File: config.mk
export PLATFORM = asap7
export DESIGN_NAME = udp_rx_filter_flat
export DESIGN_NICKNAME = d
export VERILOG_FILES = /design/src/rtl/udp_rx_filter_pkg.sv /design/src/rtl/udp_rx_filter_if.sv /design/src/rtl/udp_rx_sat_counter.sv /design/src/rtl/udp_rx_filter.sv /design/src/flat_wrapper.sv
export SDC_FILE = /design/constraint.sdc
export NUM_CORES = 1
export LEC_CHECK = 0
export BUFFER_PORTS_ARGS = -buffer_cell BUFx2_ASAP7_75t_R
export CAP_MARGIN = 10
export CORE_MARGIN = 1
export CORE_UTILIZATION = 60
export CORNER = BC
export DETAILED_ROUTE_END_ITERATION = 6
export HOLD_SLACK_MARGIN = 6.0
export MAX_ROUTING_LAYER = M5
export PLACE_DENSITY = 0.85
export SLEW_MARGIN = 20
export SYNTH_ARGS = -nofsm -noshare
export SYNTH_HDL_FRONTEND = slang
export SYNTH_SLANG_ARGS = --single-unit
File: constraint.sdc
# times in ps, capacitances in fF
create_clock -name clock -period 330 [get_ports clock]
set_input_delay 66 -clock clock [delete_from_list [all_inputs] [get_ports clock]]
set_output_delay 66 -clock clock [all_outputs]
set_load 1 [all_outputs]
File: src/rtl/udp_rx_filter_pkg.sv
// Shared types and protocol constants for the UDP receive filter.
// Optional VLAN support is enabled by defining UDP_RX_VLAN_EN.
package udp_rx_pkg;

  localparam int unsigned BYTE_CNT_W = 16;

  localparam logic [15:0] ETHERTYPE_IPV4 = 16'h0800;
  localparam logic [15:0] ETHERTYPE_VLAN = 16'h8100;
  localparam logic [7:0]  IP_PROTO_UDP   = 8'h11;
  localparam int unsigned ETH_HDR_LEN    = 14;
  localparam int unsigned UDP_HDR_LEN    = 8;
  localparam int unsigned IP_MIN_IHL     = 5;
  localparam int unsigned VLAN_TAG_LEN   = 4;

  typedef enum logic [2:0] {
    ST_IDLE,
    ST_ETH,
    ST_IP,
    ST_UDP,
    ST_PAYLOAD,
    ST_DRAIN
`ifdef UDP_RX_VLAN_EN
    , ST_VLAN
`endif
  } state_e;

endpackage

File: src/rtl/udp_rx_filter_if.sv
// Byte-stream handshake between the input FIFO, the filter and the output FIFO.
interface udp_rx_filter_if;
  logic       in_rd_en;
  logic       in_empty;
  logic [7:0] in_dout;
  logic       in_sof;
  logic       in_eof;
  logic       out_wr_en;
  logic       out_full;
  logic [7:0] out_din;
  logic       out_sof;
  logic       out_eof;

  // Filter side
  modport slave (
    output in_rd_en, out_wr_en, out_din, out_sof, out_eof,
    input  in_empty, in_dout, in_sof, in_eof, out_full
  );

  // FIFO / environment side
  modport master (
    input  in_rd_en, out_wr_en, out_din, out_sof, out_eof,
    output in_empty, in_dout, in_sof, in_eof, out_full
  );
endinterface

File: src/rtl/udp_rx_sat_counter.sv
// Saturating event counter used for the filter statistics.
module udp_rx_sat_counter #(
  parameter int unsigned CNT_W = 16
) (
  input  logic             clock,
  input  logic             reset,
  input  logic             inc,
  output logic [CNT_W-1:0] count
);

  logic [CNT_W-1:0] count_q;

  // Count up on inc, hold at all-ones
  always_ff @(posedge clock) begin
    if (reset) begin
      count_q <= '0;
    end else if (inc && (count_q != {CNT_W{1'b1}})) begin
      count_q <= count_q + CNT_W'(1);
    end
  end

  assign count = count_q;

endmodule

File: src/rtl/udp_rx_filter.sv
// Ethernet/IPv4/UDP frame filter: forwards the UDP payload of matching
// frames, drains everything else, keeps saturating statistics.
// Define UDP_RX_VLAN_EN to accept single 802.1Q tagged frames.
module udp_rx_filter
  import udp_rx_pkg::*;
#(
  parameter logic [15:0]  DST_PORT = 16'd0,
  parameter int unsigned  CNT_W    = 16
) (
  input  logic             clock,
  input  logic             reset,
  udp_rx_filter_if.slave   bus,
  output logic [CNT_W-1:0] pkt_count,
  output logic [CNT_W-1:0] drop_count,
  output logic [CNT_W-1:0] trunc_count
);

  state_e                state_q, state_d;
  logic [BYTE_CNT_W-1:0] byte_cnt_q, byte_cnt_d;
  logic [7:0]            type_hi_q, type_hi_d;
  logic [3:0]            ihl_q, ihl_d;
  logic [7:0]            proto_q, proto_d;
  logic [15:0]           port_q, port_d;
  logic [15:0]           len_q, len_d;
  logic [15:0]           rem_q, rem_d;
  logic                  first_q, first_d;

  logic                  take_c;
  logic                  hdr_c;
  logic                  reject_c;
  logic                  rd_en_c, wr_en_c, sof_c, eof_c;
  logic                  inc_pkt_c, inc_drop_c, inc_trunc_c;
  logic [15:0]           type_c;
  logic [15:0]           ip_last_c;

  assign take_c    = !bus.in_empty;
  assign type_c    = {type_hi_q, bus.in_dout};
  assign ip_last_c = {10'd0, ihl_q, 2'b00} - 16'd1;

  // Next-state, capture and handshake decode
  always_comb begin
    state_d     = state_q;
    byte_cnt_d  = byte_cnt_q;
    type_hi_d   = type_hi_q;
    ihl_d       = ihl_q;
    proto_d     = proto_q;
    port_d      = port_q;
    len_d       = len_q;
    rem_d       = rem_q;
    first_d     = first_q;
    hdr_c       = 1'b0;
    reject_c    = 1'b0;
    rd_en_c     = 1'b0;
    wr_en_c     = 1'b0;
    sof_c       = 1'b0;
    eof_c       = 1'b0;
    inc_pkt_c   = 1'b0;
    inc_drop_c  = 1'b0;
    inc_trunc_c = 1'b0;

    case (state_q)
      ST_IDLE: begin
        if (take_c) begin
          if (bus.in_sof) begin
            state_d    = ST_ETH;
            byte_cnt_d = '0;
          end else begin
            rd_en_c = 1'b1;
          end
        end
      end

      ST_ETH: begin
        hdr_c = 1'b1;
        if (take_c) begin
          rd_en_c    = 1'b1;
          byte_cnt_d = byte_cnt_q + 16'd1;
          if (byte_cnt_q == 16'(ETH_HDR_LEN - 2)) type_hi_d = bus.in_dout;
          if (byte_cnt_q == 16'(ETH_HDR_LEN - 1)) begin
            byte_cnt_d = '0;
            if (type_c == ETHERTYPE_IPV4) begin
              state_d = ST_IP;
`ifdef UDP_RX_VLAN_EN
            end else if (type_c == ETHERTYPE_VLAN) begin
              state_d = ST_VLAN;
`else
            end else if (type_c == ETHERTYPE_VLAN) begin
              reject_c = 1'b1;  // tagged frames unsupported in this build
`endif
            end else begin
              reject_c = 1'b1;
            end
          end
        end
      end

`ifdef UDP_RX_VLAN_EN
      ST_VLAN: begin
        hdr_c = 1'b1;
        if (take_c) begin
          rd_en_c    = 1'b1;
          byte_cnt_d = byte_cnt_q + 16'd1;
          if (byte_cnt_q == 16'(VLAN_TAG_LEN - 2)) type_hi_d = bus.in_dout;
          if (byte_cnt_q == 16'(VLAN_TAG_LEN - 1)) begin
            byte_cnt_d = '0;
            if (type_c == ETHERTYPE_IPV4) state_d = ST_IP;
            else                          reject_c = 1'b1;
          end
        end
      end
`endif

      ST_IP: begin
        hdr_c = 1'b1;
        if (take_c) begin
          rd_en_c    = 1'b1;
          byte_cnt_d = byte_cnt_q + 16'd1;
          if (byte_cnt_q == 16'd0) begin
            ihl_d = bus.in_dout[3:0];
            if ((bus.in_dout[7:4] != 4'd4) || (bus.in_dout[3:0] < 4'(IP_MIN_IHL)))
              reject_c = 1'b1;
          end else if (byte_cnt_q == ip_last_c) begin
            byte_cnt_d = '0;
            if (proto_q == IP_PROTO_UDP) state_d = ST_UDP;
            else                         reject_c = 1'b1;
          end
          if (byte_cnt_q == 16'd9) proto_d = bus.in_dout;
        end
      end

      ST_UDP: begin
        hdr_c = 1'b1;
        if (take_c) begin
          rd_en_c    = 1'b1;
          byte_cnt_d = byte_cnt_q + 16'd1;
          case (byte_cnt_q)
            16'd2:   port_d[15:8] = bus.in_dout;
            16'd3:   port_d[7:0]  = bus.in_dout;
            16'd4:   len_d[15:8]  = bus.in_dout;
            16'd5:   len_d[7:0]   = bus.in_dout;
            default: ;
          endcase
          if (byte_cnt_q == 16'(UDP_HDR_LEN - 1)) begin
            byte_cnt_d = '0;
            if ((DST_PORT != 16'd0) && (port_q != DST_PORT)) begin
              reject_c = 1'b1;
            end else if (len_q <= 16'(UDP_HDR_LEN)) begin
              reject_c = 1'b1;
            end else begin
              state_d = ST_PAYLOAD;
              rem_d   = len_q - 16'(UDP_HDR_LEN);
              first_d = 1'b1;
            end
          end
        end
      end

      ST_PAYLOAD: begin
        if (take_c && !bus.out_full) begin
          rd_en_c = 1'b1;
          wr_en_c = 1'b1;
          sof_c   = first_q;
          first_d = 1'b0;
          rem_d   = rem_q - 16'd1;
          if ((rem_q == 16'd1) || bus.in_eof) begin
            eof_c       = 1'b1;
            inc_pkt_c   = 1'b1;
            inc_trunc_c = (rem_q != 16'd1);
            state_d     = bus.in_eof ? ST_IDLE : ST_DRAIN;
          end
        end
      end

      ST_DRAIN: begin
        if (take_c) begin
          rd_en_c = 1'b1;
          if (bus.in_eof) state_d = ST_IDLE;
        end
      end

      default: state_d = ST_IDLE;
    endcase

    // A rejected header or an early end of frame inside a header is one drop
    if (reject_c || (hdr_c && take_c && bus.in_eof)) begin
      inc_drop_c = 1'b1;
      state_d    = bus.in_eof ? ST_IDLE : ST_DRAIN;
    end
  end

  // State and header field registers
  always_ff @(posedge clock) begin
    if (reset) begin
      state_q    <= ST_IDLE;
      byte_cnt_q <= '0;
      type_hi_q  <= '0;
      ihl_q      <= '0;
      proto_q    <= '0;
      port_q     <= '0;
      len_q      <= '0;
      rem_q      <= '0;
      first_q    <= 1'b0;
    end else begin
      state_q    <= state_d;
      byte_cnt_q <= byte_cnt_d;
      type_hi_q  <= type_hi_d;
      ihl_q      <= ihl_d;
      proto_q    <= proto_d;
      port_q     <= port_d;
      len_q      <= len_d;
      rem_q      <= rem_d;
      first_q    <= first_d;
    end
  end

  // Payload is a zero-latency pass-through; everything is quiet in reset
  assign bus.in_rd_en  = rd_en_c && !reset;
  assign bus.out_wr_en = wr_en_c && !reset;
  assign bus.out_din   = (wr_en_c && !reset) ? bus.in_dout : 8'h00;
  assign bus.out_sof   = sof_c && !reset;
  assign bus.out_eof   = eof_c && !reset;

  udp_rx_sat_counter #(.CNT_W(CNT_W)) u_pkt_cnt (
    .clock (clock),
    .reset (reset),
    .inc   (inc_pkt_c && !reset),
    .count (pkt_count)
  );

  udp_rx_sat_counter #(.CNT_W(CNT_W)) u_drop_cnt (
    .clock (clock),
    .reset (reset),
    .inc   (inc_drop_c && !reset),
    .count (drop_count)
  );

  udp_rx_sat_counter #(.CNT_W(CNT_W)) u_trunc_cnt (
    .clock (clock),
    .reset (reset),
    .inc   (inc_trunc_c && !reset),
    .count (trunc_count)
  );

endmodule

File: src/flat_wrapper.sv
// flat-port wrapper written by rule: the top's interface ports become plain ports
module udp_rx_filter_flat import udp_rx_pkg::*;
#(
  parameter logic [15:0]  DST_PORT = 16'd0,
  parameter int unsigned  CNT_W    = 16
)
  (clock, reset, pkt_count, drop_count, trunc_count, bus_in_rd_en, bus_out_wr_en, bus_out_din, bus_out_sof, bus_out_eof, bus_in_empty, bus_in_dout, bus_in_sof, bus_in_eof, bus_out_full);
  udp_rx_filter_if bus_i ();
  input  logic clock;
  input  logic reset;
  output logic [CNT_W-1:0] pkt_count;
  output logic [CNT_W-1:0] drop_count;
  output logic [CNT_W-1:0] trunc_count;
  output wire logic [$bits(bus_i.in_rd_en)-1:0] bus_in_rd_en;
  output wire logic [$bits(bus_i.out_wr_en)-1:0] bus_out_wr_en;
  output wire logic [$bits(bus_i.out_din)-1:0] bus_out_din;
  output wire logic [$bits(bus_i.out_sof)-1:0] bus_out_sof;
  output wire logic [$bits(bus_i.out_eof)-1:0] bus_out_eof;
  input wire logic [$bits(bus_i.in_empty)-1:0] bus_in_empty;
  input wire logic [$bits(bus_i.in_dout)-1:0] bus_in_dout;
  input wire logic [$bits(bus_i.in_sof)-1:0] bus_in_sof;
  input wire logic [$bits(bus_i.in_eof)-1:0] bus_in_eof;
  input wire logic [$bits(bus_i.out_full)-1:0] bus_out_full;
  assign bus_in_rd_en = bus_i.in_rd_en;
  assign bus_out_wr_en = bus_i.out_wr_en;
  assign bus_out_din = bus_i.out_din;
  assign bus_out_sof = bus_i.out_sof;
  assign bus_out_eof = bus_i.out_eof;
  assign bus_i.in_empty = bus_in_empty;
  assign bus_i.in_dout = bus_in_dout;
  assign bus_i.in_sof = bus_in_sof;
  assign bus_i.in_eof = bus_in_eof;
  assign bus_i.out_full = bus_out_full;
  udp_rx_filter #(.DST_PORT(DST_PORT), .CNT_W(CNT_W)) u_core (.clock(clock), .reset(reset), .bus(bus_i), .pkt_count(pkt_count), .drop_count(drop_count), .trunc_count(trunc_count));
endmodule
File: asap7_excerpts/config.mk
# From asap7/config.mk (excerpt)
# The design's config.mk overrides what is set with ?=.
export DONT_USE_CELLS          = *x1p*_ASAP7* *xp*_ASAP7*
export DONT_USE_CELLS          += SDF* ICG*
export PLACE_DENSITY ?= 0.60
export MIN_ROUTING_LAYER       ?= M2
export MIN_CLK_ROUTING_LAYER   ?= M4
export MAX_ROUTING_LAYER       ?= M7
File: asap7_excerpts/tech.lef
# From asap7/lef/asap7_tech_1x_201209.lef (excerpt)
LAYER M2
  TYPE ROUTING ;
  DIRECTION HORIZONTAL ;
  WIDTH 0.018 ;
  PITCH 0.045 0.036 ;
END M2
LAYER M3
  TYPE ROUTING ;
  DIRECTION VERTICAL ;
  PITCH 0.036 ;
  WIDTH 0.018 ;
END M3
LAYER M4
  TYPE ROUTING ;
  DIRECTION HORIZONTAL ;
  PITCH 0.048 ;
  WIDTH 0.024 ;
END M4
LAYER M5
  TYPE ROUTING ;
  DIRECTION VERTICAL ;
  PITCH 0.048 ;
  WIDTH 0.024 ;
END M5
LAYER M6
  TYPE ROUTING ;
  DIRECTION HORIZONTAL ;
  PITCH 0.064 ;
  WIDTH 0.032 ;
END M6
LAYER M7
  TYPE ROUTING ;
  DIRECTION VERTICAL ;
  PITCH 0.064 ;
  WIDTH 0.032 ;
  TYPE ROUTING ;
  DIRECTION VERTICAL ;
END M7
# From asap7/lef/asap7sc7p5t_28_R_1x_220121a.lef (excerpt)
SITE asap7sc7p5t
  CLASS CORE ;
  SIZE 0.054 BY 0.270 ;
END asap7sc7p5t
File: asap7_excerpts/setRC.tcl
# From asap7/setRC.tcl (excerpt)
# Resistance in kohm and capacitance in fF, per um of wire. Final timing uses extracted values instead.
set_layer_rc -layer M2 -resistance 4.62311E-02 -capacitance 1.84542E-01
set_layer_rc -layer M3 -resistance 3.63251E-02 -capacitance 1.53955E-01
set_layer_rc -layer M4 -resistance 2.03083E-02 -capacitance 1.89434E-01
set_layer_rc -layer M5 -resistance 1.93005E-02 -capacitance 1.71593E-01
set_layer_rc -layer M6 -resistance 1.18619E-02 -capacitance 1.76146E-01
set_layer_rc -layer M7 -resistance 1.25311E-02 -capacitance 1.47030E-01
set_wire_rc -signal -resistance 3.23151E-02 -capacitance 1.73323E-01
set_wire_rc -clock -resistance 5.13971E-02 -capacitance 1.44549E-01
File: asap7_excerpts/cells.lib
/* Excerpt of the cell library that the flow read, with its values unchanged. Cells: for some kinds
   of gate, the type with the most total area after synthesis of run 1. Some cells of the worst
   setup path after synthesis of run 1 are included. Delay tables are given for some arcs of that
   path. Of an arc's conditions, only those that set its delay on the path are kept. Units and
   nominal conditions, the same in each file, are given once. Everything else is left out. */
/* asap7/lib/NLDM/asap7sc7p5t_AO_RVT_FF_nldm_211120.lib.gz */
library (asap7sc7p5t_AO_RVT_FF_nldm_211120) {
  delay_model : table_lookup;
  capacitive_load_unit (1,ff);
  leakage_power_unit : "1pW";
  time_unit : "1ps";
  voltage_unit : "1V";
  nom_temperature : 0;
  nom_voltage : 0.77;
  operating_conditions (PVT_0P77V_0C) {
    process : 1;
    temperature : 0;
    voltage : 0.77;
  }
  lu_table_template (delay_template_7x7_x1) {
    variable_1 : input_net_transition;
    variable_2 : total_output_net_capacitance;
  }
  cell (AO21x1_ASAP7_75t_R) {
    area : 0.08748;
    pin (Y) {
      direction : output;
      function : "(A1 * A2) + (B)";
      max_capacitance : 46.08;
      timing () {
        related_pin : "B";
        timing_sense : positive_unate;
        timing_type : combinational;
        when : "(!A1 * A2)";
        cell_fall (delay_template_7x7_x1) {
          index_1 ("5, 10, 20, 40, 80, 160, 320");
          index_2 ("0.72, 1.44, 2.88, 5.76, 11.52, 23.04, 46.08");
          values ( \
            "14.9859, 17.1689, 20.9613, 27.8794, 41.2786, 67.9014, 121.083", \
            "16.1007, 18.2854, 22.0666, 28.9953, 42.4014, 69.0261, 122.209", \
            "18.1893, 20.3957, 24.1997, 31.1317, 44.5267, 71.1549, 124.335", \
            "21.4145, 23.7052, 27.5874, 34.5734, 48.0512, 74.688, 127.859", \
            "26.231, 28.6314, 32.6428, 39.769, 53.2913, 80.0352, 133.199", \
            "33.7709, 36.3984, 40.5847, 47.8101, 61.3779, 88.0961, 141.433", \
            "45.2899, 48.1824, 52.787, 60.49, 74.245, 101.124, 154.347" \
          );
        }
      }
    }
    pin (A1) {
      direction : input;
      capacitance : 0.620008;
    }
    pin (A2) {
      direction : input;
      capacitance : 0.634173;
    }
    pin (B) {
      direction : input;
      capacitance : 0.634463;
    }
  }
}
/* asap7/lib/NLDM/asap7sc7p5t_INVBUF_RVT_FF_nldm_220122.lib.gz */
library (asap7sc7p5t_INVBUF_RVT_FF_nldm_211120) {
  lu_table_template (delay_template_7x7_x1) {
    variable_1 : input_net_transition;
    variable_2 : total_output_net_capacitance;
  }
  cell (BUFx2_ASAP7_75t_R) {
    area : 0.0729;
    pin (Y) {
      direction : output;
      function : "A";
      max_capacitance : 92.16;
      timing () {
        related_pin : "A";
        timing_sense : positive_unate;
        timing_type : combinational;
        cell_fall (delay_template_7x7_x1) {
          index_1 ("5, 10, 20, 40, 80, 160, 320");
          index_2 ("1.44, 2.88, 5.76, 11.52, 23.04, 46.08, 92.16");
          values ( \
            "13.3951, 15.6055, 19.421, 26.363, 39.8217, 66.6058, 120.096", \
            "15.033, 17.2451, 21.0313, 27.9712, 41.4448, 68.2199, 121.71", \
            "18.1586, 20.3794, 24.1683, 31.066, 44.5322, 71.325, 124.821", \
            "22.9131, 25.2633, 29.1814, 36.1697, 49.6531, 76.4239, 129.922", \
            "29.5341, 32.0679, 36.0939, 43.2757, 56.7233, 83.4518, 136.725", \
            "38.7051, 41.5085, 45.8997, 53.2235, 66.7106, 93.3994, 146.873", \
            "51.8613, 55.0698, 59.9474, 67.7138, 81.4166, 108.192, 161.789" \
          );
        }
      }
    }
    pin (A) {
      direction : input;
      capacitance : 0.577042;
    }
  }
  cell (INVx1_ASAP7_75t_R) {
    area : 0.04374;
    leakage_power () {
      value : 32.6162;
    }
    pin (Y) {
      direction : output;
      function : "!A";
      max_capacitance : 46.08;
    }
    pin (A) {
      direction : input;
      capacitance : 0.683716;
    }
  }
}
/* asap7/lib/NLDM/asap7sc7p5t_OA_RVT_FF_nldm_211120.lib.gz */
library (asap7sc7p5t_OA_RVT_FF_nldm_211120) {
  cell (OA211x2_ASAP7_75t_R) {
    area : 0.11664;
    leakage_power () {
      value : 109.87;
    }
    pin (Y) {
      direction : output;
      function : "(A1 * B * C) + (A2 * B * C)";
      max_capacitance : 92.16;
    }
    pin (A1) {
      direction : input;
      capacitance : 0.541166;
    }
    pin (A2) {
      direction : input;
      capacitance : 0.570419;
    }
    pin (B) {
      direction : input;
      capacitance : 0.437017;
    }
    pin (C) {
      direction : input;
      capacitance : 0.447261;
    }
  }
}
/* asap7/lib/NLDM/asap7sc7p5t_SIMPLE_RVT_FF_nldm_211120.lib.gz */
library (asap7sc7p5t_SIMPLE_RVT_FF_nldm_250407) {
  lu_table_template (delay_template_7x7) {
    variable_1 : input_net_transition;
    variable_2 : total_output_net_capacitance;
  }
  cell (AND3x1_ASAP7_75t_R) {
    area : 0.08748;
    cell_leakage_power : 64.4823;
    leakage_power () {
      value : 64.4823;
    }
    pin (Y) {
      direction : output;
      function : "(A * B * C)";
      max_capacitance : 46.08;
    }
    pin (A) {
      direction : input;
      capacitance : 0.653322;
    }
    pin (B) {
      direction : input;
      capacitance : 0.612447;
    }
    pin (C) {
      direction : input;
      capacitance : 0.645417;
    }
  }
  cell (NAND2x1_ASAP7_75t_R) {
    area : 0.08748;
    cell_leakage_power : 73.0228;
    leakage_power () {
      value : 73.0228;
    }
    pin (Y) {
      direction : output;
      function : "(!A) + (!B)";
      max_capacitance : 46.08;
    }
    pin (A) {
      direction : input;
      capacitance : 1.07898;
    }
    pin (B) {
      direction : input;
      capacitance : 1.08055;
    }
  }
  cell (OR3x1_ASAP7_75t_R) {
    area : 0.08748;
    pin (Y) {
      direction : output;
      function : "(A) + (B) + (C)";
      max_capacitance : 46.08;
      timing () {
        related_pin : "C";
        timing_sense : positive_unate;
        timing_type : combinational;
        cell_fall (delay_template_7x7) {
          index_1 ("5, 10, 20, 40, 80, 160, 320");
          index_2 ("0.72, 1.44, 2.88, 5.76, 11.52, 23.04, 46.08");
          values ( \
            "19.7481, 22.3152, 26.5745, 33.9556, 47.627, 74.3527, 127.546", \
            "20.6325, 23.1986, 27.4568, 34.8433, 48.5186, 75.2448, 128.466", \
            "22.3352, 24.8895, 29.1497, 36.5426, 50.231, 76.9363, 130.167", \
            "24.8863, 27.5249, 31.9081, 39.4055, 53.1461, 79.8719, 133.097", \
            "28.8688, 31.6153, 36.1276, 43.787, 57.6517, 84.5071, 137.781", \
            "35.5537, 38.5003, 43.2339, 51.0964, 65.1403, 92.0723, 145.468", \
            "46.9844, 50.262, 55.4162, 63.687, 78.1133, 105.19, 158.615" \
          );
        }
      }
    }
    pin (A) {
      direction : input;
      capacitance : 0.653695;
    }
    pin (B) {
      direction : input;
      capacitance : 0.613187;
    }
    pin (C) {
      direction : input;
      capacitance : 0.646268;
    }
  }
}
/* asap7/lib/NLDM/asap7sc7p5t_SEQ_RVT_FF_nldm_220123.lib */
library (asap7sc7p5t_SEQ_RVT_FF_nldm_220123) {
  cell (DFFHQNx1_ASAP7_75t_R) {
    area : 0.2916;
    leakage_power () {
      value : 150.698;
    }
    pin (QN) {
      direction : output;
      function : "IQN";
      max_capacitance : 46.08;
    }
    pin (CLK) {
      direction : input;
      capacitance : 0.52201;
    }
    pin (D) {
      direction : input;
      capacitance : 0.62135;
    }
    ff (IQN,IQNN) {
      clocked_on : "CLK";
      next_state : "!D";
    }
  }
}
Use of the excerpt's cells after synthesis of run 1
{ "synth_cells_by_type": {"columns": ["cell_type", "n", "area_um2"], "rows": [
  ["DFFHQNx1", 120, 34.992],
  ["NAND2x1", 79, 6.911],
  ["OA211x2", 54, 6.299],
  ["AND3x1", 55, 4.811],
  ["INVx1", 88, 3.849],
  ["OR3x1", 39, 3.412],
  ["AO21x1", 34, 2.974],
  ["BUFx2", 33, 2.406],
  ["types not in the excerpt (31)", 255, 29.976],
  ["total", 757, 95.630]
]} }

Cell delays on the worst setup path before layout of run 1
OpenSTA, ideal clock, no wires.
{ "synth_launch": {"kind": "in2reg", "port_arrival_ps": 66.0} }
{ "synth_path_arcs": {"columns": ["cell_type", "arc", "edge_in_out", "in_slew_ps", "fanout", "load_cap_fF", "cell_delay_ps", "t_out_ps"], "rows": [
  ["BUFx2", "A -> Y", "fall -> fall", 0.0, 7, 4.66, 16.3, 82.3],
  ["OR4x1", "D -> Y", "fall -> fall", 14.6, 2, 1.75, 30.9, 113.2],
  ["OR3x1", "C -> Y", "fall -> fall", 15.4, 1, 0.63, 21.2, 134.4],
  ["AO21x1", "B -> Y", "fall -> fall", 8.3, 4, 2.51, 20.7, 155.2],
  ["OR3x1", "C -> Y", "fall -> fall", 15.5, 2, 1.22, 23.4, 178.5],
  ["BUFx2", "A -> Y", "fall -> fall", 11.1, 10, 8.31, 24.5, 203.0],
  ["OR3x1", "C -> Y", "fall -> fall", 23.4, 4, 3.24, 30.6, 233.5],
  ["OR3x1", "C -> Y", "fall -> fall", 20.9, 2, 1.68, 25.7, 259.3],
  ["NAND2x1", "B -> Y", "fall -> rise", 13.5, 1, 0.44, 7.7, 266.9],
  ["OA211x2", "B -> Y", "rise -> rise", 11.6, 1, 0.62, 19.7, 286.7]
]} }
{ "synth_path_end": {"arrival_time_ps": 286.7, "required_ps": 314.8, "setup_slack_ps": 28.1} }

==> results of run 1 <==
==> worst paths after layout <==
path	startpoint	to	slack (ps)	cells after the start
setup / recovery	u_core.state_q[0]$_SDFFE_PP0P_	bus_out_eof	16	6
hold / removal	bus_in_dout[7]	u_core.len_q[15]$_SDFFE_PP0P_	32	2
hold reg to reg	u_core.u_drop_cnt.count[15]$_SDFFE_PP0P_	u_core.u_drop_cnt.count[15]$_SDFFE_PP0P_	39	1
setup reg to reg	u_core.state_q[0]$_SDFFE_PP0P_	u_core.u_drop_cnt.count[2]$_SDFFE_PP0P_	33	8
==> metrics by stage <==
stage | power [mW] | std cells | cell area (µm²)
after floorplan | 0.9222 | 757 | 95.63
after global placement | 0.9485 | 893 | 101.6
after detailed placement | 0.9534 | 893 | 101.6
after CTS | 1.600 | 924 | 107.0
after global routing | 1.636 | 924 | 107.0
final | 1.599 | 924 | 107.0
==> report_power, final <==
group / internal, mW / leakage [nW] / total (mW) / switching (mW)
registers: 0.584 / 19.8 / 0.614 / 0.0301
clock network: 0.429 / 4.98 / 0.658 / 0.229
logic: 0.143 / 47.0 / 0.326 / 0.183
total: 1.16 / 71.8 / 1.60 / 0.442
==> kinds of logic after synthesis <==
logic type / share of synthesized area, %
AO/OA/AOI/OAI: 19.76
XOR/XNOR: 5.717
buffers and inverters: 7.089
flip-flops: 36.59
AND/OR/NAND/NOR: 30.84
==> registers in the layout, indices dropped and copies added (netlist names) <==
register	cells
u_core.u_trunc_cnt.count	16
u_core.first_q	1
u_core.state_q	3
u_core.u_drop_cnt.count	16
u_core.rem_q	16
u_core.type_hi_q	8
u_core.ihl_q	4
u_core.u_pkt_cnt.count	16
u_core.proto_q	8
u_core.byte_cnt_q	16
u_core.len_q	16
==> cells in the final DEF (no fill, tap or decap), types with 4 or more instances in the layout <==
| cell type | synthesis | routed |
|---|---|---|
| AO21x1_ASAP7_75t_R | 34 | 34 |
| AND3x1_ASAP7_75t_R | 55 | 55 |
| AND2x2_ASAP7_75t_R | 37 | 37 |
| BUFx2_ASAP7_75t_R | 33 | 75 |
| BUFx4f_ASAP7_75t_R | 1 | 4 |
| OA21x2_ASAP7_75t_R | 23 | 23 |
| OR3x1_ASAP7_75t_R | 39 | 39 |
| BUFx3_ASAP7_75t_R | 3 | 8 |
| OR5x1_ASAP7_75t_R | 10 | 10 |
| OAI21x1_ASAP7_75t_R | 22 | 22 |
| INVx1_ASAP7_75t_R | 88 | 88 |
| INVx3_ASAP7_75t_R | 0 | 4 |
| AO221x1_ASAP7_75t_R | 5 | 5 |
| NAND2x1_ASAP7_75t_R | 79 | 79 |
| XOR2x2_ASAP7_75t_R | 12 | 12 |
| NOR3x1_ASAP7_75t_R | 4 | 4 |
| NAND3x1_ASAP7_75t_R | 4 | 4 |
| BUFx10_ASAP7_75t_R | 0 | 16 |
| XNOR2x2_ASAP7_75t_R | 21 | 21 |
| OR2x2_ASAP7_75t_R | 17 | 17 |
| NOR2x1_ASAP7_75t_R | 16 | 16 |
| DFFHQNx1_ASAP7_75t_R | 120 | 119 |
| AND5x1_ASAP7_75t_R | 8 | 8 |
| AND4x1_ASAP7_75t_R | 19 | 19 |
| OR4x1_ASAP7_75t_R | 15 | 15 |
| OA211x2_ASAP7_75t_R | 54 | 54 |
| AOI21x1_ASAP7_75t_R | 12 | 12 |
==> final cells by class <==
type,instances,area (µm²)
inverters,88,3.849
multi-input cells,511,53.86
repair buffers,82,6.167
clock buffers,27,5.118
fillers,750,49.30
flip-flops and latches,120,35.01
well taps,92,2.683
clock inverters,4,0.2916
==> critical path, delay by kind of cell, from the launching register on <==
family | cells | cell delay (ps)
buffers and inverters | 3 | 53
and+or+nand+nor | 3 | 75
DFF | 1 | 57
==> metal layers <==
layer	vias to the layer above	wire, µm	part of all wire [%]
M7	-	0	0
M6	0	0	0
M5	0	38	2.1
M4	52	191	11
M3	436	896	49
M2	3794	686	38
M1	2765	-	-
==> implementation parameters, run 1 <==
Parameter                              Value

Timing
  Part of the cycle the worst path needs    95.10%
  Setup slack of the critical path after layout    16.17 ps
  F_max    3186 MHz
  Unrepaired setup endpoints after global routing    false
  Worst clock skew on the final layout    3.594 ps
  Total of endpoints with negative setup slack in the final report    0
  Tightest slew margin relative to the limit    about three fifths
  Post-route minimum period    around 310 ps
  Number of pins exceeding their max-slew limit in the final report    0
  Final hold vios    0
  Post-Route Setup TNS    0 ps
  Tightest Pin Transition    126.5 ps
  Smallest hold slack    31.81 ps

Critical path
  Data arrival time of the worst path    between 200 and 250 ps
  Element type at the critical path end    output pin
  Critical Path Most Common Cell    NAND2x1_ASAP7_75t_R
  Largest stage delay on the critical path    between 50 and 60 ps
  Slowest cell on the critical path    DFFHQNx1_ASAP7_75t_R
  Maximum net fanout on the critical path    12
  Required time of the worst setup path    roughly 260 ps
  Type of origin of the critical path    register
  Type of the worst setup path    reg2out
  Cells traversed along the worst timing path    NAND2x1, NOR2x1, BUFx3, NAND2x1, INVx1, BUFx2

Yosys
  Biggest area contributors in the synthesized netlist    DFFHQNx1_ASAP7_75t_R 37%, NAND2x1_ASAP7_75t_R 7.2%, OA211x2_ASAP7_75t_R 6.6%
  Most frequently used cell type in the post-synthesis netlist    DFFHQNx1_ASAP7_75t_R
  Post-synthesis instance area    95.63 µm²
  Synthesis warning total    1
  Post-Syn Area per Cell    0.1263 µm²
  Library cells used by synthesis    39
  Ys async rst share    0%
  Most numerous cell types in the synthesized netlist    120 x DFFHQNx1_ASAP7_75t_R, 88 x INVx1_ASAP7_75t_R, 79 x NAND2x1_ASAP7_75t_R
  Ys flop type    DFFHQNx1_ASAP7_75t_R
  Syn_nets    771
  Count of mapped cells out of synthesis    757
  Cell taking the most area after synthesis    DFFHQNx1_ASAP7_75t_R
  FF+latch count, synth    between 100 and 150
  Fraction of post-synthesis cell area in the top cell type by area    between 30% and 40%
  Part of the Yosys area used for sequential elements    36.59%

Global routing
  Global route total overflow    0
  M2 usage    between 20% and 30%
  Wire length of the first global-routing pass    2.954 mm
  Highest-utilization routing layer at the global route stage    M2
  Largest net degree at the start of global routing    44
  Grt M3 use    21.51%
  Via count of the first global-routing pass    between 6,000 and 7,000
  Gr usage total    13.68%
  M4 global-route usage    between 3 and 4%

Clock tree
  PostCTS Resize Cnt    0
  Quantity of hold-fixing buffers added after cts    0
  # clock sinks    120
  Number of buffers between clock root and the deepest sink    2
  Number of buffers created by CTS    17
  Clock slew at the register clock pins of the worst setup and hold paths    11 ps
  Root Buffer    BUFx4_ASAP7_75t_R
  Clock tree from TritonCTS    built
  H-tree levels    4
  Worst-skew pair later-pin latency    62 ps
  Post-CTS setup-driven buffer insertion count    0

Floorplanning
  Count of standard-cell rows    46
  I/O pin total    74
  Die Height    14.62 µm
  Die width    14.62 µm
  Core region area    156.3 µm²
  Die Area    213.9 µm²
  Starting density of the core    61.20%

Detailed routing
  Post-Route WL    1.811 mm
  Detailed-routing iteration count for the pre-antenna-repair pass    4
  Wire length per cell after detailed routing    1.960 µm
  Number of DRC markers after the initial detailed-route iteration    between 200 and 250
  Mean number of vias per cell    7.627
  Number of remaining DRC errors    0
  Total via count in the routed design    7,047
  Detail Route Antenna Nets    0

Layout
  Layout Area Growth over Synthesis    11.86%
  Antenna cells    0
  Number of nets in the layout    834
  Layout Utilization    about two thirds
  Share of cells above drive strength 1    34.74%

Run status
  Run status    completed

Power
  Static Leak    approximately 70 nW
  Pwr/cell area    14,950 nW/µm²
  Worst ir drop on vdd    roughly 4.5 mV

Job
  Count of maximum capacitance violations    0

Placed design
  Placement-stage worst setup slack    24.21 ps
  GP Congestion    0.6551
  Detail Placement HPWL    1.330 mm
  Input/output buffers    between 70 and 80

Worst hold path
  Class of the tightest hold or removal check    in2reg
Power figures use the tool's default switching activity.
==> run 2, diff against run 1 <==
PLACE_DENSITY = unset   (was 0.85)
PLACE_DENSITY_LB_ADDON = 0.08   (was unset)
==> run 2 against run 1 <==
Against the previous run:
- maximum frequency shrank 1.6%
- largest power group unchanged
- die area is the same
- final area grew 1.5%
- cell count grew 0.22%
- first-iteration DRC count grew 6.2%
- critical path depth grew 1
- total power grew 10%
- critical endpoint unchanged
==> implementation parameters, run 2 (synthesized netlist as in run 1, its figures left out) <==
Parameter                              Value

Detailed routing
  Length of routed M4 wiring    172 µm
  Mean number of vias per cell    7.437
  Detail Route Antenna Nets    0
  M2 wire length    724 µm
  Post-Route WL    1.780 mm
  Number of DRC markers after the initial detailed-route iteration    approximately 220
  Number of remaining DRC errors    0
  Detailed-routing iteration count for the pre-antenna-repair pass    4
  Total via count in the routed design    6,887
  Wire length per cell after detailed routing    1.922 µm
  Routed length on M3    roughly 850 µm

Timing
  F_max    around 3100 MHz
  Part of the cycle the worst path needs    96.61%
  Total of endpoints with negative setup slack in the final report    0
  Tightest Pin Transition    between 100 and 150 ps
  Post-Route Setup TNS    0 ps
  Number of pins exceeding their max-slew limit in the final report    0
  Unrepaired setup endpoints after global routing    false
  Worst clock skew on the final layout    5.179 ps
  Final hold vios    0
  Post-route minimum period    roughly 320 ps
  Tightest slew margin relative to the limit    58.53%

Job
  Count of maximum capacitance violations    0

Critical path
  Largest stage delay on the critical path    56 ps
  Cells traversed along the worst timing path    BUFx3, NAND2x1, NOR2x1, BUFx3, NAND2x1, INVx1, BUFx2
  Maximum net fanout on the critical path    12
  Element type at the critical path end    output pin
  Type of origin of the critical path    register
  Required time of the worst setup path    between 200 and 300 ps
  Data arrival time of the worst path    253 ps
  Slowest cell on the critical path    DFFHQNx2_ASAP7_75t_R
  Type of the worst setup path    reg2out

Layout
  Share of cells above drive strength 1    34.89%
  Non-Filler Instances    926
  Filler Cells Inserted    787
  Leading cell type in the layout, fill and taps excluded    DFFHQNx1_ASAP7_75t_R
  Antenna cells    0
  Layout Area Growth over Synthesis    13.51%
  Most used cells in the layout excluding fill and tap cells    119 x DFFHQNx1_ASAP7_75t_R, 88 x INVx1_ASAP7_75t_R, 79 x NAND2x1_ASAP7_75t_R
  Layout Utilization    between 60% and 70%
  Number of nets in the layout    roughly 840

Run status
  Run status    completed

Placed design
  Number of placed instances, taps included    around 890
  Input/output buffers    73
  Detail Placement HPWL    1.305 mm
  GP Congestion    0.6305

Power
  Static Leak    73.56 nW
  Pwr/cell area    16,240 nW/µm²
  Worst ir drop on vdd    between 5 and 6 mV

Floorplanning
  Starting density of the core    around three fifths
  Die Height    14.62 µm
  I/O pin total    74
  Die Area    around 210 µm²
  Count of standard-cell rows    46
  Die width    14.62 µm
  Core region area    between 150 and 200 µm²

Global routing
  Via count of the first global-routing pass    between 6,000 and 7,000
  Gr usage total    13.60%
  Wire length of the first global-routing pass    2.957 mm
  Global route total overflow    0
  Largest net degree at the start of global routing    65

Clock tree
  # clock sinks    120
  Number of buffers between clock root and the deepest sink    2
  Clock tree from TritonCTS    built
  Quantity of hold-fixing buffers added after cts    0
  Root Buffer    BUFx4_ASAP7_75t_R
  Post-CTS setup-driven buffer insertion count    0
  Worst-skew pair later-pin latency    63 ps
  PostCTS Resize Cnt    0
  Clock slew at the register clock pins of the worst setup and hold paths    11 ps
  H-tree levels    4
  Number of buffers created by CTS    17

Worst hold path
  Class of the tightest hold or removal check    in2reg
run 2: cell count changes in the layout (fill, tap and decap cells not counted), sizes merged:
cell and change:
BUF +3, INV -1
run 2: worst paths after layout:
path	slack [ps]	cells past startpoint	from	endpoint
worst min register to register	39	1	u_core.u_drop_cnt.count[15]$_SDFFE_PP0P_	u_core.u_drop_cnt.count[15]$_SDFFE_PP0P_
worst max-delay path	11	7	u_core.state_q[1]$_SDFFE_PP0P_	bus_out_eof
worst min-delay path	31	2	bus_in_dout[4]	u_core.proto_q[4]$_SDFFE_PP0P_
worst max register to register	37	8	u_core.u_drop_cnt.count[0]$_SDFFE_PP0P_	u_core.u_drop_cnt.count[2]$_SDFFE_PP0P_
run 2: through the flow:
stage / setup WS, ps / hold WS [ps] / cell area (µm²) / total power, mW
2_1_floorplan: 28.13 / 37.25 / 95.63 / 0.9222
3_3_place_gp: 28.44 / 38.12 / 101.6 / 0.9538
3_5_place_dp: 24.95 / 38.83 / 101.6 / 0.9568
4_1_cts: 6.189 / 30.18 / 108.5 / 1.764
5_1_grt: 0.6140 / 28.65 / 108.5 / 1.799
6_report: 11.18 / 30.70 / 108.5 / 1.763
run 2: layout make-up:
type | count | area [µm²] | area share (%)
multi-input combinational | 511 | 53.86 | 49.62
clock inverter | 3 | 0.2624 | 0.2418
sequential | 120 | 35.01 | 32.25
tap | 92 | 2.683 | 2.471
clock buffer | 29 | 6.634 | 6.111
timing repair buffer | 83 | 6.255 | 5.762
inverter | 88 | 3.849 | 3.546
run 2: per-layer routing:
layer | up-vias | track usage [%] | share of wire, %
M7 | - | - | 0
M6 | 0 | - | 0
M5 | 0 | 1.939 | 1.8
M4 | 40 | 3.555 | 9.7
M3 | 368 | 20.63 | 48
M2 | 3711 | 24.79 | 41
M1 | 2768 | - | -
run 2: where the power goes:
group	total [mW]	internal, mW	switching, mW
logic	0.331	0.146	0.184
clock network	0.819	0.575	0.244
registers	0.613	0.584	0.0289
run 2: worst max-delay path: cells and delay by family, from the launching register on:
family	cells	cell delay (ps)
buffers and inverters	4	76
and+or+nand+nor	3	59
DFF	1	56
==> run 3, diff against run 2 <==
ABC_AREA = 1   (was unset)
CORE_UTILIZATION = 61   (was 60)
==> run 3 against run 2 <==
Against the previous run:
- clock skew fell by 1.4 ps
- total power increased by 2.7%
- worst hold slack better by 1.6 ps
- global-route usage down 0.66 points
- final area increased by 12%
- count of clock-buffer cells in the layout decreased by 3
- critical path type unchanged
- largest cell class unchanged
==> implementation parameters, run 3 <==
Parameter                              Value

Yosys
  Post-synthesis instance area    around 110 µm²
  Biggest area contributors in the synthesized netlist    DFFHQNx1_ASAP7_75t_R 32%, NAND2x1_ASAP7_75t_R 12%, NOR2x1_ASAP7_75t_R 9.4%
  Part of the Yosys area used for sequential elements    31.53%
  FF+latch count, synth    120
  Count of mapped cells out of synthesis    942
  Ys async rst share    0%
  Synthesis warning total    1
  Library cells used by synthesis    38
  Fraction of post-synthesis cell area in the top cell type by area    31.53%
  Ys flop type    DFFHQNx1_ASAP7_75t_R
  Most numerous cell types in the synthesized netlist    150 x NAND2x1_ASAP7_75t_R, 120 x DFFHQNx1_ASAP7_75t_R, 119 x INVx1_ASAP7_75t_R, 119 x NOR2x1_ASAP7_75t_R, 58 x AOI21x1_ASAP7_75t_R
  Most frequently used cell type in the post-synthesis netlist    NAND2x1_ASAP7_75t_R
  Post-Syn Area per Cell    0.1178 µm²
  Cell taking the most area after synthesis    DFFHQNx1_ASAP7_75t_R
  Syn_nets    956

Power
  Share of total power consumed by net switching    ~33%
  Worst ir drop on vdd    ~5.4 mV
  Switching power of the nets    597.0 µW
  Cell internal power dissipation    ~1.2 mW
  Pwr/cell area    14,860 nW/µm²
  Total power    1.811 mW
  Comb pwr share    29.9%
  Proportion of power drawn by flip-flops and latches    33.9%
  Static Leak    around 79 nW
  Proportion of power drawn by the clock network    around 36%

Placed design
  Input/output buffers    73
  Detail Placement HPWL    1.426 mm
  Cell area after placement    approximately 120 µm²
  GP Congestion    0.6251
  Number of placed instances, taps included    1,080

Floorplanning
  I/O pin total    74
  Starting density of the core    62.39%
  Die width    15.49 µm
  Die Height    15.49 µm
  Core region area    around 180 µm²
  Count of standard-cell rows    49
  Die Area    approximately 240 µm²

Run status
  Run status    completed

Detailed routing
  Post-Route WL    1.914 mm
  Wire length per cell after detailed routing    1.724 µm
  Number of remaining DRC errors    0
  Mean number of vias per cell    6.799
  Detailed-routing iteration count for the pre-antenna-repair pass    4
  Number of DRC markers after the initial detailed-route iteration    115
  Detail Route Antenna Nets    0
  Total via count in the routed design    approximately 7,500

Clock tree
  Quantity of hold-fixing buffers added after cts    0
  # clock sinks    between 100 and 150
  Clock tree from TritonCTS    built
  Number of buffers created by CTS    17
  Number of buffers between clock root and the deepest sink    2
  Root Buffer    BUFx4_ASAP7_75t_R
  Post-CTS setup-driven buffer insertion count    0
  H-tree levels    4
  Worst-skew pair later-pin latency    62 ps
  Clock slew at the register clock pins of the worst setup and hold paths    10 ps
  PostCTS Resize Cnt    0

Global routing
  Global route total overflow    0
  Wire length of the first global-routing pass    3.209 mm
  Via count of the first global-routing pass    7,048
  Largest net degree at the start of global routing    89
  Gr usage total    12.95%

Critical path
  Reg2reg start    u_core.byte_cnt_q[6]$_SDFFE_PP0P_
  Type of the worst setup path    reg2out
  Required time of the worst setup path    around 260 ps
  Type of origin of the critical path    register
  Data arrival time of the worst path    252 ps
  Launching element of the worst setup path    u_core.rem_q[8]$_SDFFE_PP0P_
  Element type at the critical path end    output pin
  Maximum net fanout on the critical path    5

Timing
  Unrepaired setup endpoints after global routing    false
  Tightest Pin Transition    157.3 ps
  Tightest slew margin relative to the limit    50.83%
  Smallest hold slack    32.35 ps
  Post-route minimum period    317.6 ps
  Worst clock skew on the final layout    3.793 ps
  Post-Route Setup TNS    0 ps
  Total of endpoints with negative setup slack in the final report    0
  Number of pins exceeding their max-slew limit in the final report    0
  Final hold vios    0
  Part of the cycle the worst path needs    96.24%
  F_max    approximately 3100 MHz

Layout
  Most used cells in the layout excluding fill and tap cells    150 x NAND2x1_ASAP7_75t_R, 120 x DFFHQNx1_ASAP7_75t_R, 119 x NOR2x1_ASAP7_75t_R
  Layout Area Growth over Synthesis    9.801%
  Share of cells above drive strength 1    26.19%
  Non-Filler Instances    1,110
  Number of nets in the layout    1,015
  Filler Cells Inserted    1,042
  Antenna cells    0
  Leading cell type in the layout, fill and taps excluded    NAND2x1_ASAP7_75t_R
  Final design area excluding fillers    121.9 µm²

Job
  Count of maximum capacitance violations    0

Worst hold path
  Worst hold start    bus_in_dout[1]
  Class of the tightest hold or removal check    in2reg
==> run 3: cell types whose count changed after synthesis, moves of 14 or more <==
| cell | delta |
|---|---|
| OR3x1_ASAP7_75t_R | -38 |
| AOI21x1_ASAP7_75t_R | +46 |
| NAND2x1_ASAP7_75t_R | +71 |
| AO21x1_ASAP7_75t_R | +15 |
| NOR2x1_ASAP7_75t_R | +103 |
| XNOR2x2_ASAP7_75t_R | -16 |
| INVx1_ASAP7_75t_R | +31 |
| OR2x2_ASAP7_75t_R | -15 |
| OAI21x1_ASAP7_75t_R | +14 |
==> run 3: kinds of logic after synthesis <==
family | after synthesis | share of synthesized area, %
simple gates | 410 | 34.97
compound gates | 231 | 23.15
buf+inv | 165 | 8.040
flops | 120 | 31.53
xor+xnor | 16 | 2.312
==> run 3: final timing paths <==
path / slack, ps / cells after the start / end
setup reg to reg: 48 / 11 / u_core.u_drop_cnt.count[14]$_SDFFE_PP0P_
setup / recovery: 12 / 7 / bus_out_eof
hold reg to reg: 36 / 1 / u_core.u_trunc_cnt.count[10]$_SDFFE_PP0P_
hold / removal: 32 / 2 / u_core.proto_q[1]$_SDFFE_PP0P_
==> run 3: area by class of cell <==
| class | count | area (µm²) | share of cell area, % |
|---|---|---|---|
| multi-input combinational | 657 | 67.07 | 55.04 |
| sequential | 120 | 34.99 | 28.71 |
| timing repair buffer | 80 | 5.992 | 4.917 |
| inverter | 125 | 5.628 | 4.618 |
| clock buffer | 26 | 5.001 | 4.104 |
| tap | 98 | 2.858 | 2.345 |
| clock inverter | 4 | 0.3208 | 0.2632 |
==> run 3: power groups by stage <==
stage	clock network [mW]	registers (mW)	logic (mW)
2_1_floorplan	0	0.622	0.514
3_3_place_gp	0	0.630	0.540
3_5_place_dp	0	0.630	0.543
4_1_cts	0.660	0.614	0.544
5_1_grt	0.678	0.615	0.569
6_report	0.655	0.614	0.542
==> run 3: worst max-delay path, cell delays in order, from the launching register on <==
cell and delay (ps):
DFFHQNx1_ASAP7_75t_R 48, AND3x1_ASAP7_75t_R 35, NAND2x1_ASAP7_75t_R 20, OR4x1_ASAP7_75t_R 33
OAI21x1_ASAP7_75t_R 17, NAND2x1_ASAP7_75t_R 13, INVx1_ASAP7_75t_R 9, BUFx2_ASAP7_75t_R 14
==> run 3: layer usage <==
layer  track usage (%)  share of wire (%)  vias up  routed length (µm)
M6                   -                  0        0                   0
M1                   -                  -     3185                   -
M4               2.808                7.1       47                 135
M3               19.10                 48      281                 913
M7                   -                  0        -                   0
M5               2.210                1.9        0                  36
M2               24.47                 43     4034                 828
==> run 3: metrics by stage <==
stage	utilization, %	worst slack [ps]
2_1_floorplan	-	66.15
3_5_place_dp	65.51	44.11
3_3_place_gp	65.51	46.26
5_1_grt	68.50	3.361
4_1_cts	68.50	12.70
6_report	68.50	12.40
